==> src/rtl/ks_program_memory.sv <==
`default_nettype none
// ============================================================================
// Module   : ks_program_memory
// Purpose  : 32 x 16 program/data RAM for the K&S core with a byte-serial boot
//            loader; loader built only when KS_MEM_LOADER_EN is defined.
// Revision : 1.0 - initial release
// ============================================================================
module ks_program_memory #(
   parameter int DEPTH = 32
) (
   input  logic        clk,
   input  logic        rst_n,
   input  logic [4:0]  ram_addr,
   input  logic [15:0] ram_wdata,
   input  logic        ram_write_enable,
   output logic [15:0] ram_rdata,
   input  logic        load_valid,
   input  logic [7:0]  load_byte,
   input  logic        load_last,
   output logic        load_ready,
   output logic        cpu_rst_n,
   output logic        boot_done,
   output logic        load_odd
);

   logic [15:0] r_mem [0:DEPTH-1];
   logic        w_we;
   logic [4:0]  w_waddr;
   logic [15:0] w_wdata;
   logic        r_run;

`ifdef KS_MEM_LOADER_EN
   localparam logic [1:0] S_LOAD_HI = 2'd0;
   localparam logic [1:0] S_LOAD_LO = 2'd1;
   localparam logic [1:0] S_RUN     = 2'd2;

   logic [1:0] r_state;
   logic [1:0] w_state_nxt;
   logic [4:0] r_wptr;
   logic [7:0] r_hi;
   logic       r_odd;
   logic       w_xfer;

   assign load_ready = (r_state != S_RUN);
   assign w_xfer     = load_valid && load_ready;
   assign load_odd   = r_odd;

   // The single RAM write port is steered by the loader until RUN, then by the core.
   always_comb begin
      w_state_nxt = r_state;
      w_we        = 1'b0;
      w_waddr     = r_wptr;
      w_wdata     = {load_byte, 8'h00};
      case (r_state)
         S_LOAD_HI: begin
            if (w_xfer) begin
               if (load_last) begin
                  w_we        = 1'b1;
                  w_state_nxt = S_RUN;
               end else begin
                  w_state_nxt = S_LOAD_LO;
               end
            end
         end
         S_LOAD_LO: begin
            if (w_xfer) begin
               w_we        = 1'b1;
               w_wdata     = {r_hi, load_byte};
               w_state_nxt = (load_last || (r_wptr == 5'(DEPTH - 1))) ? S_RUN : S_LOAD_HI;
            end
         end
         S_RUN: begin
            w_we    = ram_write_enable;
            w_waddr = ram_addr;
            w_wdata = ram_wdata;
         end
         default: w_state_nxt = S_LOAD_HI;
      endcase
   end

   always_ff @(posedge clk or negedge rst_n) begin
      if (!rst_n) begin
         r_state <= S_LOAD_HI;
         r_wptr  <= 5'd0;
         r_hi    <= 8'h00;
         r_odd   <= 1'b0;
         r_run   <= 1'b0;
      end else begin
         r_state <= w_state_nxt;
         // Registered from the next state so the core leaves reset on the final byte's edge.
         r_run   <= (w_state_nxt == S_RUN);
         if (w_xfer && (r_state == S_LOAD_HI)) begin
            r_hi <= load_byte;
            if (load_last) begin
               r_odd <= 1'b1;
            end
         end
         if (w_xfer && (r_state == S_LOAD_LO) && (r_wptr != 5'(DEPTH - 1))) begin
            r_wptr <= r_wptr + 5'd1;
         end
      end
   end
`else
   logic w_unused_load;

   assign w_unused_load = &{1'b0, load_valid, load_byte, load_last};
   assign load_ready    = 1'b0;
   assign load_odd      = 1'b0;
   assign w_we          = ram_write_enable;
   assign w_waddr       = ram_addr;
   assign w_wdata       = ram_wdata;

   always_ff @(posedge clk or negedge rst_n) begin
      if (!rst_n) begin
         r_run <= 1'b0;
      end else begin
         r_run <= 1'b1;
      end
   end
`endif

   assign cpu_rst_n = r_run;
   assign boot_done = r_run;
   assign ram_rdata = r_mem[ram_addr];

   always_ff @(posedge clk or negedge rst_n) begin
      if (!rst_n) begin
         for (int i = 0; i < DEPTH; i++) begin
            r_mem[i] <= 16'h0000;
         end
      end else if (w_we) begin
         r_mem[w_waddr] <= w_wdata;
      end
   end

endmodule
`default_nettype wire

==> config.mk <==
export PLATFORM = ihp-sg13g2
export DESIGN_NAME = ks_program_memory
export DESIGN_NICKNAME = d
export VERILOG_FILES = /design/src/rtl/ks_program_memory.sv
export SDC_FILE = /design/constraint.sdc
export NUM_CORES = 1
export LEC_CHECK = 0
export BUFFER_PORTS_ARGS = -buffer_cell sg13g2_buf_2
export CORE_UTILIZATION = 50
export DETAILED_ROUTE_END_ITERATION = 16
export GPL_ROUTABILITY_DRIVEN = 1
export HOLD_SLACK_MARGIN = 0.02
export PLACE_DENSITY = 0.69
export SLEW_MARGIN = 20
export SYNTH_ARGS = -nofsm -noshare
export SYNTH_HDL_FRONTEND = slang
export SYNTH_SLANG_ARGS = --single-unit
==> constraint.sdc <==
create_clock -name clk -period 4.3 [get_ports clk]
set_clock_uncertainty 0.15 [all_clocks]
set_input_delay 0.86 -clock clk [delete_from_list [all_inputs] [get_ports clk]]
set_output_delay 0.86 -clock clk [all_outputs]
set_load 0.05 [all_outputs]
### After elaboration in Yosys (flattened, before gate mapping)

Index checks and enable logic that the tools add are counted.
W data, S select, Z words.

| storage, ports and cells | value |
|---|---|
| register bits | 513 |
| output and inout port bits | 20 |
| word-level logic and storage cells | 43 |

| cells by class | value |
|---|---|
| magnitude comparators | 2 |
| muxes and demuxes | 6 |
| bitwise logic cells | 1 |
| reductions and logical operators | 1 |

Operators by type and width:

| cell | count |
|---|---|
| $bwmux W512 | 1 |
| $bmux W16 S5 | 1 |
| $demux W16 S5 | 1 |
| $mux W16 | 3 |
| $ge A6 B6 Y1 const B | 1 |
| $lt A6 B1 Y1 const B | 1 |
| $not A5 Y6 | 1 |
| $logic_and A1 B1 Y1 | 1 |

### Depth between registers and ports, before layout

Gate-level depths: netlist (run 1).

| logic depth | value |
|---|---|
| depth in word-level cells | 6 |
| mapped depth | 8 |
| mapped depth without buffers | 4 |

### Worst setup path after synthesis (run 1)

No wires, ideal clock.

| timing | value |
|---|---|
| kind | input-to-output |
| start point | input ram_addr[1] |
| end point | output ram_rdata[11] |
| data arrival time | 1.798 ns |
| data required time | 3.290 ns |
| path slack | 1.492 ns |
| stages | 8 |
| path buffers | 4 |
| path through | buf_8 > buf_16 > buf_16 > buf_16 > mux2_1 > nand2_2 > nand4_1 > or4_1 |

| on the way | value |
|---|---|
| cells in the longest elaborated chain, start to end | 4 |

RTL lines:

| element | line | RTL |
|---|---|---|
| start: declaration | 13 | `input logic [4:0] ram_addr,` |
| $not A5 Y6 (not written as such) | 124 | `assign ram_rdata = r_mem[ram_addr];` |
| $bmux W16 S5 | 124 |  |
| $mux W16 (not written as such) (2 in series) | 124 |  |
| end: declaration | 16 | `output logic [15:0] ram_rdata,` |

Every way passes these cells. The select of a mux whose other input is x is not followed.

### Worst setup path in the final report (run 1)

| timing | value |
|---|---|
| start point | input ram_addr[1] |
| end point | output ram_rdata[6] |

Same word-level chain as after synthesis.

==> impl_metrics.tcl, run 1 <==
set metrics [dict create \
    place_congestion 0.468 \
    drt_wl_total_mm 97.0 \
    post-dp-hpwl_mm 68.4 \
    finalWorstPathRequiredPeriod_ns 3.62 \
    cp_top_family "buffers and inverters" \
    cp_max_fo 8 \
    setup_viol 0 \
    place_ws_ns 0.690 \
    insertion_delay_ns 0.33 \
    p_leak_nw 3010 \
    htree_levels 4 \
    die_x_um 339 \
    drive_gt1_share_pct 8.88 \
    violations "fanout limit" \
    pwr-share-clk_pct 34.2 \
    yosys.area_share.simple_pct 8.00 \
    crit_end "ram_rdata[6]" \
    r2r_cells 1 \
    fmax_mhz 276 \
    cap_violations 0 \
    sequentialPowerShare_pct 56.3 \
    seq_area_um2 25100 \
    finalWorstSetupSlack_ns 0.681 \
    cts_root_buf "buf_16" \
    multi_input_area_um2 17700 \
    arrival_ns 2.61 \
    firstDrtPassIters 5 \
    drv_fanout 1 \
    synth_cells 1897 \
    crit_cells 9 \
    timing.rr.end "r_mem[129]" \
    yosysWarnings 1 \
    cpMostUsedCell "buf_2" \
    slew_headroom_pct 66.6 \
    cts_buffers 82 \
    syn-cell-area_um2 46300 \
    grtUsageTotal_pct 10.9 \
    crit_chain "buf_2 > buf_8 > buf_2 > buf_1 > mux2_1 > nand3_1 > nand4_1 > or4_1 > buf_2" \
    hold_violations 0 \
    areaGrowthSynthToFinish_pct 8.54 \
    cts.sinks 513 \
    grt_pass1_vias 17400 \
    cts_tree "built" \
    tns_ns 0 \
    synth_top_area_share_pct 54.3 \
    power.internal_mw 11.7 \
    io_pins 54 \
    start_util_pct 50.4 \
    ys_seq_area_share_pct 54.3 \
    cts_buffer_depth 3 \
    fillerInstances 4526 \
    r2r_slack_ns 3.71 \
    cp_slowest_cell "nand4_1" \
    power.switching_mw 2.41 \
    synth_comb_area_leader "multiplexers" \
    ctsHoldBuffers 0 \
    grt.overflow.total 0 \
    hold_class "flip-flop to flip-flop" \
    r2r-start "r_mem[129]" \
    slew_violations 0 \
    synth.area.mux_share_pct 30.1 \
    detail_route.wl_per_cell_um 44.9 \
    max-vdd-ir-drop_mv 4.57 \
    grt_max_degree 17 \
    power_density_nw_per_um2 282 \
    rsz0062_at_grt "false" \
    cp-end-kind "primary output" \
    p_comb_share_pct 9.6 \
    synth.distinct_cells 28 \
    synthXorXnorAreaFrac_pct 0 \
    drt_iter0_drc 836 \
    antennaDiodeCount 0 \
    num_vias 16100 \
    worstPathRequired_ns 3.29 \
    switching_share_pct 17.0 \
    cp_num_buf_inv 5 \
    crit_path_start "ram_addr[1]" \
    ys_seq_elements 513 \
    taps 0 \
    port_buffers 41 \
    fin_nets 2180 \
    drtAntennaViolNets 0 \
    final_common_cell "mux2_1" \
    synth_compound_area_share_pct 0.0703 \
    max_stage_delay_ns 0.31 \
    die-area_um2 115000 \
    postCtsSetupRepairBufs 0 \
    dieHeight_um 339 \
    drc 0 \
    viasPerCell 7.46 \
    rows 80 \
    antenna_found_initial 0 \
    cts-resized-gates 0 \
    netlist.top_cell.by_area "dfrbpq_1" \
    synth_area_leaders "dfrbpq_1 54%, mux2_1 30%, nand3_1 4.5%" \
    period_share_pct 84.2 \
    worst_slew_pin_slew_ns 0.837 \
    cp-start-kind "input pin" \
    power_mw 14.2 \
    design.core.area_um2 91900 \
    outcome "complete, but fails checks" \
    grt_pass1_wl_mm 142 \
    synth.avg_cell_area_um2 24.4 \
    critical_path_class "input pin to primary output" \
    mostFrequentLayoutCells "768 x mux2_1, 513 x dfrbpq_1, 315 x buf_1" \
    clk_pin_slew_ns 0.02 \
]
[cell families (layout without fill, tap and decap cells)]
group                  Yosys count  in the layout
muxes                          768            768
DFF                            513            513
buffers and inverters          226            489
AOI/OAI and AO/OA                3              3
and+or+nand+nor                385            385
other                            2              3
[area by class of cell]
class                   count  area share, %
clock buffers              98           8.84
clock inverters             1         0.0108
multi-input cells        1156           35.2
flip-flops and latches    513           50.0
tie cells                   3         0.0433
repair buffers            390           5.96
[how the worst min path moves through the flow]
| stage | from | to | slack (ns) | cells after the start |
|---|---|---|---|---|
| 2_1_floorplan | r_mem[101] | r_mem[101] | 0.15 | 1 |
| 3_3_place_gp | r_mem[165] | r_mem[165] | 0.16 | 1 |
| 3_5_place_dp | r_mem[51] | r_mem[51] | 0.16 | 1 |
| 4_1_cts | r_mem[360] | r_mem[360] | 0.17 | 1 |
| 5_1_grt | r_mem[350] | r_mem[350] | 0.17 | 1 |
| 6_report | r_mem[84] | r_mem[84] | 0.16 | 1 |
[through the flow]
stage	instances	instance area [um^2]	hold slack (ns)	utilization, %
CTS	2161	50300	0.167	54.7
floorplan	1898	46300	0.149	-
global placement	2062	45800	0.158	49.9
global route	2161	50300	0.171	54.7
finish	2161	50300	0.164	54.7
detailed placement	2062	45800	0.159	49.9
[cells in the mapped netlist]
library cell	number
mux2_1	768
dfrbpq_1	513
nand3_1	228
buf_1	69
buf_8	69
nand4_1	61
buf_4	52
buf_2	28
nand2_1	27
nor2_1	17
or4_1	16
buf_16	8
nor3_1	6
nor3_2	6
nand2_2	5
a22oi_1	3
nand2b_2	3
nor2b_2	3
or2_1	3
and2_1	2
nor2_2	2
nor2b_1	2
and4_1	1
nand2b_1	1
nand3b_1	1
nor4_1	1
tiehi	1
tielo	1
[power groups by stage]
stage / Combinational [mW] / Clock [mW] / Sequential, mW
floorplan: 1.07 / 0 / 7.90
global placement: 1.32 / 0 / 7.97
detailed placement: 1.34 / 0 / 8.01
CTS: 1.35 / 4.84 / 7.97
global route: 1.46 / 5.01 / 8.03
finish: 1.35 / 4.84 / 7.97
[per-layer routing]
layer	vias to the layer above	wire, um	GRT usage [%]	share of wire, %
Metal3	427	46400	18.9	48
Metal1	7744	-	-	-
Metal4	4	3140	0.392	3.2
Metal2	7937	47500	24.8	49
Metal5	-	8	0	0.0082
[state kept, by name, summed over array words and instances (netlist names)]
register   flops
r_mem        512
boot_done      1
Note: power is estimated with default switching activity, not from simulation.
==> run 2: changes to the inputs <==
--- a/config.mk
+++ b/config.mk
@@ -5,12 +5,13 @@
 export SDC_FILE = /design/constraint.sdc
 export NUM_CORES = 1
 export LEC_CHECK = 0
+export ABC_AREA = 1
 export BUFFER_PORTS_ARGS = -buffer_cell sg13g2_buf_2
 export CORE_UTILIZATION = 50
 export DETAILED_ROUTE_END_ITERATION = 16
 export GPL_ROUTABILITY_DRIVEN = 1
 export HOLD_SLACK_MARGIN = 0.02
-export PLACE_DENSITY = 0.69
+export PLACE_DENSITY = 0.7
 export SLEW_MARGIN = 20
 export SYNTH_ARGS = -nofsm -noshare
 export SYNTH_HDL_FRONTEND = slang
==> constraint.sdc (replaced) <==
create_clock -name clk -period 2.96 [get_ports clk]
set_clock_uncertainty 0.15 [all_clocks]
set_input_delay 0.592 -clock clk [delete_from_list [all_inputs] [get_ports clk]]
set_output_delay 0.592 -clock clk [all_outputs]
set_load 0.05 [all_outputs]
==> run 2 against run 1 <==
Compared with the run above: combinational power up 93%; critical path type unchanged; design area is 11% higher; the run still ends with fanout limit unresolved; sequential power rose by 44%; routed wire length increased by 0.55%.
==> impl_metrics.tcl, run 2 <==
set metrics [dict create \
    outcome "complete, but fails checks" \
    violations "fanout limit" \
    fin_nets 3342 \
    place_congestion 0.481 \
    arrival_ns 1.93 \
    drt_iter0_drc 874 \
    tns_ns 0 \
    cp-start-kind "input pin" \
    setup_viol 0 \
    grt_pass1_vias 21300 \
    drt_wl_total_mm 97.6 \
    hold_violations 0 \
    worst_slew_pin_slew_ns 0.471 \
    rows 87 \
    netlist.top_cell.by_area "dfrbpq_1" \
    drv_fanout 1 \
    fin_util_pct 51.3 \
    worstPathRequired_ns 2.22 \
    antennaDiodeCount 0 \
    synth.avg_cell_area_um2 18.3 \
    synth_top_area_share_pct 45.7 \
    cts_root_buf "buf_16" \
    htree_levels 4 \
    grt.overflow.total 0 \
    start_util_pct 50.5 \
    power.switching_mw 3.89 \
    design.core.area_um2 109000 \
    r2r_slack_ns 2.35 \
    dieHeight_um 367 \
    fillerInstances 6011 \
    cts_buffers 82 \
    power_density_nw_per_um2 378 \
    pwr-share-clk_pct 33.2 \
    io_pins 54 \
    rsz0062_at_grt "false" \
    post-dp-hpwl_mm 74.1 \
    die_x_um 367 \
    cts.sinks 513 \
    period_share_pct 90.4 \
    cts_tree "built" \
    ctsHoldBuffers 0 \
    cts-resized-gates 0 \
    synth_common_cells "582 x nand2_2, 513 x dfrbpq_1, 512 x o21ai_1, 302 x nand2_1, 300 x nor2b_2" \
    antenna_found_initial 0 \
    postCtsSetupRepairBufs 0 \
    hold_class "flip-flop to flip-flop" \
    power_mw 21.2 \
    ys_seq_elements 513 \
    critical_path_class "input pin to primary output" \
    fmax_mhz 374 \
    drc 0 \
    synth_most_common_cell "nand2_2" \
    p_comb_share_pct 12.3 \
    slew_headroom_pct 81.2 \
    switching_share_pct 18.4 \
    ys.flop_type "dfrbpq_1" \
    num_vias 20500 \
    p_leak_nw 3730 \
    synth.distinct_cells 23 \
    detail_route.wl_per_cell_um 29.4 \
    grt_pass1_wl_mm 150 \
    cts_buffer_depth 3 \
    power.internal_mw 17.3 \
    finalWorstPathRequiredPeriod_ns 2.67 \
    cap_violations 0 \
    drive_gt1_share_pct 41.5 \
    drtAntennaViolNets 0 \
    largest_reg_flops 512 \
    sequentialPowerShare_pct 54.4 \
    port_buffers 41 \
    taps 0 \
    mostFrequentLayoutCells "582 x nand2_2, 513 x dfrbpq_1, 512 x o21ai_1" \
    synth_area_leaders "dfrbpq_1 46%, nand2_2 12%, buf_16 9.2%" \
    cp_max_fo 8 \
    regMostFlops "r_mem" \
    insertion_delay_ns 0.32 \
    cp-end-kind "primary output" \
    viasPerCell 6.16 \
    max-vdd-ir-drop_mv 8.80 \
    areaGrowthSynthToFinish_pct 1.70 \
    clk_pin_slew_ns 0.02 \
    die-area_um2 134000 \
    multi_input_area_um2 22000 \
    yosysWarnings 1 \
    grt_max_degree 17 \
    final_common_cell "nand2_2" \
    ys_seq_area_share_pct 45.7 \
    slew_violations 0 \
    seq_area_um2 25100 \
    synth_cells 3010 \
    firstDrtPassIters 5 \
    grtUsageTotal_pct 9.39 \
    syn-cell-area_um2 55000 \
]
## run 2: cell count changes after synthesis, sizes merged, moves of 38 or more
cell,change
nand3,-228
buf,+38
inv,+38
mux2,-768
nor2,+258
nor2b,+475
nand4,-61
o21ai,+512
nand2,+852
## run 2: area by class of cell
| class | count | share of cell area (%) |
|---|---|---|
| clock buffer | 98 | 7.95 |
| clock inverter | 1 | 0.00974 |
| inverter | 38 | 0.461 |
| multi-input combinational | 2193 | 39.3 |
| sequential | 513 | 44.9 |
| tie | 3 | 0.0389 |
| timing repair buffer | 477 | 7.24 |
## run 2: kinds of logic after synthesis
kind of cell | after synthesis | share of synthesized area [%]
other | 2 | 0.0264
AO/OA/AOI/OAI | 528 | 8.81
AND/OR/NAND/NOR | 1665 | 31.2
buffers and inverters | 302 | 14.2
flip-flops | 513 | 45.7
## run 2: worst paths after layout
| kind | from | end | cells past startpoint |
|---|---|---|---|
| max in group asynchronous | rst_n | r_mem[281] | 5 |
| min in group asynchronous | rst_n | r_mem[452] | 2 |
| worst min-delay path | r_mem[134] | r_mem[134] | 2 |
| worst max-delay path | ram_addr[1] | ram_rdata[9] | 13 |
| worst min register to register | r_mem[134] | r_mem[134] | 2 |
| worst max register to register | r_mem[415] | r_mem[415] | 2 |
## run 2: power by group through the flow
stage	sequential, mW	clock, mW	combinational (mW)
CTS	11.5	7.04	2.61
finish	11.5	7.03	2.61
floorplan	11.5	0	2.21
global placement	11.5	0	2.53
global route	11.6	7.30	2.83
detailed placement	11.6	0	2.60
## run 2: per-stage QoR
step | worst slack, ns | hold slack (ns) | cells | instance area [um^2]
finish | 0.285 | 0.135 | 3323 | 55900
global route | 0.139 | 0.145 | 3323 | 55900
CTS | 0.248 | 0.136 | 3323 | 55900
detailed placement | 0.266 | 0.128 | 3224 | 51500
global placement | 0.271 | 0.125 | 3224 | 51500
floorplan | 0.838 | 0.114 | 3011 | 55000
## run 2: critical path: stages
cell and delay (ns):
buf_2 0.12, inv_4 0.05, nand2_2 0.08, buf_2 0.17, buf_1 0.24, nor2b_1 0.08, nor2_1 0.09, nand2_2 0.05
nand2_2 0.06, nand2_2 0.10, nor2_2 0.07, nand2_2 0.08, buf_2 0.15
## run 2: layer usage
layer / up-vias / track usage, % / routed length [um]
Metal3: 292 / 16.5 / 46300
Metal5: - / 0 / 117
Metal1: 10500 / - / -
Metal4: 7 / 0.172 / 2150
Metal2: 9659 / 21.3 / 49000
==> run 3: changes to the inputs <==
--- a/config.mk
+++ b/config.mk
@@ -7,6 +7,7 @@
 export LEC_CHECK = 0
 export ABC_AREA = 1
 export BUFFER_PORTS_ARGS = -buffer_cell sg13g2_buf_2
+export CORE_MARGIN = 20
 export CORE_UTILIZATION = 50
 export DETAILED_ROUTE_END_ITERATION = 16
 export GPL_ROUTABILITY_DRIVEN = 1
==> constraint.sdc (replaced) <==
create_clock -name clk -period 2.44 [get_ports clk]
set_clock_uncertainty 0.15 [all_clocks]
set_input_delay 0.488 -clock clk [delete_from_list [all_inputs] [get_ports clk]]
set_output_delay 0.488 -clock clk [all_outputs]
set_load 0.05 [all_outputs]
==> run 3 against run 2 <==
Compared with the run above: the run still ends with fanout limit unresolved; sequential power is 22% higher; sequential share of layout area is 0.73 points lower; die area is 2.7% higher; highest routed layer is now Metal4; first-iteration DRC count is 3.3% lower; worst setup slack worse by 0.20 ns; non-clock buffer count is 43 higher; largest cell class unchanged; critical path depth is 1 higher.
==> impl_metrics.tcl, run 3 (synthesized netlist as in run 2, its figures left out) <==
set metrics [dict create \
    critical_path_class "input pin to primary output" \
    drc 0 \
    post-dp-hpwl_mm 75.2 \
    cts_buffers 82 \
    worstPathRequired_ns 1.80 \
    grt.overflow.total 0 \
    setup_viol 0 \
    power_density_nw_per_um2 454 \
    start_util_pct 50.5 \
    cp_slowest_cell "buf_2" \
    timing.rr.end "r_mem[365]" \
    drtAntennaViolNets 0 \
    cp-start-kind "input pin" \
    p_leak_nw 3710 \
    htree_levels 4 \
    die_x_um 372 \
    cpMostUsedCell "nand2_2" \
    fillerInstances 5939 \
    place_congestion 0.478 \
    wl_metal2_mm 50.7 \
    multi_input_area_um2 22000 \
    r2r-start "r_mem[365]" \
    arrival_ns 1.71 \
    num_vias 20700 \
    grtUsageTotal_pct 9.33 \
    final_common_cell "nand2_2" \
    outcome "complete, but fails checks" \
    route.metal3.wl_mm 46.0 \
    finalWorstPathRequiredPeriod_ns 2.35 \
    r2r_slack_ns 1.82 \
    clk_pin_slew_ns 0.02 \
    drv_fanout 1 \
    grt_pass1_vias 21500 \
    cp_top_family "buffers and inverters" \
    drive_gt1_share_pct 43.0 \
    crit_chain "buf_2 > inv_4 > nand2_2 > buf_2 > buf_8 > buf_2 > nor2b_1 > nor2_1 > nand2_2 > nand2_2 > nand2_2 > nor2_2 > nand2_2 > buf_2" \
    cap_violations 0 \
    fin_util_pct 52.2 \
    dieHeight_um 372 \
    cp-end-kind "primary output" \
    slew_headroom_pct 84.7 \
    max-vdd-ir-drop_mv 13.3 \
    r2r_cells 2 \
    violations "fanout limit" \
    hold_class "flip-flop to flip-flop" \
    crit_end "ram_rdata[0]" \
    seq_area_um2 25100 \
    design.core.area_um2 109000 \
    cts.sinks 513 \
    period_share_pct 96.4 \
    cp_num_buf_inv 6 \
    antennaDiodeCount 0 \
    rows 87 \
    regMostFlops "r_mem" \
    cp_max_fo 7 \
    slew_violations 0 \
    grt_pass1_wl_mm 152 \
    mostFrequentLayoutCells "582 x nand2_2, 513 x dfrbpq_1, 512 x o21ai_1" \
    die-area_um2 138000 \
    taps 0 \
    holdWs_ns 0.134 \
    cts_tree "built" \
    fin_nets 3385 \
    max_stage_delay_ns 0.16 \
    hold_violations 0 \
    drt_iter0_drc 845 \
    crit_path_start "ram_addr[1]" \
    drt_wl_total_mm 98.8 \
    fmax_mhz 425 \
    port_buffers 41 \
    largest_reg_flops 512 \
    areaGrowthSynthToFinish_pct 3.37 \
    antenna_found_initial 0 \
    viasPerCell 6.14 \
    crit_cells 14 \
    firstDrtPassIters 5 \
    cts_root_buf "buf_16" \
    rsz0062_at_grt "false" \
    cts_buffer_depth 3 \
    ctsHoldBuffers 0 \
    detail_route.wl_per_cell_um 29.4 \
    insertion_delay_ns 0.34 \
    routed-wl-metal4_mm 2.08 \
    worst_slew_pin_slew_ns 0.383 \
    io_pins 54 \
    grt_max_degree 17 \
]
==> run 3: worst reg2reg max path: cells and delay by family, from the launching register on <==
| kind | cells | stage delay, ns |
|---|---|---|
| AO/OA/AOI/OAI | 1 | 0.06 |
| flip-flops | 1 | 0.20 |
| AND/OR/NAND/NOR | 1 | 0.07 |
==> run 3: worst min path at each step <==
stage	slack, ns	from	depth (start not counted)	to
floorplan	0.11	r_mem[216]	2	r_mem[216]
global placement	0.13	r_mem[191]	2	r_mem[191]
detailed placement	0.13	r_mem[192]	2	r_mem[192]
CTS	0.14	r_mem[309]	2	r_mem[309]
global route	0.14	r_mem[410]	2	r_mem[410]
finish	0.13	r_mem[419]	2	r_mem[419]
==> run 3: layer usage <==
metal	vias to the layer above	GRT usage (%)	part of all wire, %
Metal5	-	0	0
Metal1	10600	-	-
Metal3	320	15.9	47
Metal2	9774	21.9	51
Metal4	0	0.0980	2.1
==> run 3: report_power, final <==
part	switching [mW]	internal, mW
clock network	2.75	5.82
registers	0.559	13.4
logic	1.48	1.76
total	4.79	21.0
==> run 3: cell type report <==
| type | count | area share, % |
|---|---|---|
| clock buffers | 98 | 7.82 |
| repair buffers | 520 | 8.75 |
| flip-flops and latches | 513 | 44.2 |
| tie cells | 3 | 0.0383 |
| clock inverters | 1 | 0.00958 |
| multi-input cells | 2193 | 38.7 |
| inverters | 38 | 0.453 |
==> run 3: what timing repair did <==
action                                  in CTS  in global routing
gates resized for setup                      2                 13
endpoints found under the setup margin      13                 13
setup buffers                                3                  0
==> run 3: metrics by stage <==
stage	instance area (um^2)	total power [mW]	TNS, ns	std cells	setup slack, ns
floorplan	55000	16.6	0	3011	0.526
global placement	52300	17.1	-0.0158	3263	-0.0114
detailed placement	52300	17.2	-9.17	3264	-0.286
CTS	56800	25.8	0	3366	0.00347
global route	56800	26.5	0	3366	0.00166
finish	56800	25.8	0	3366	0.0888
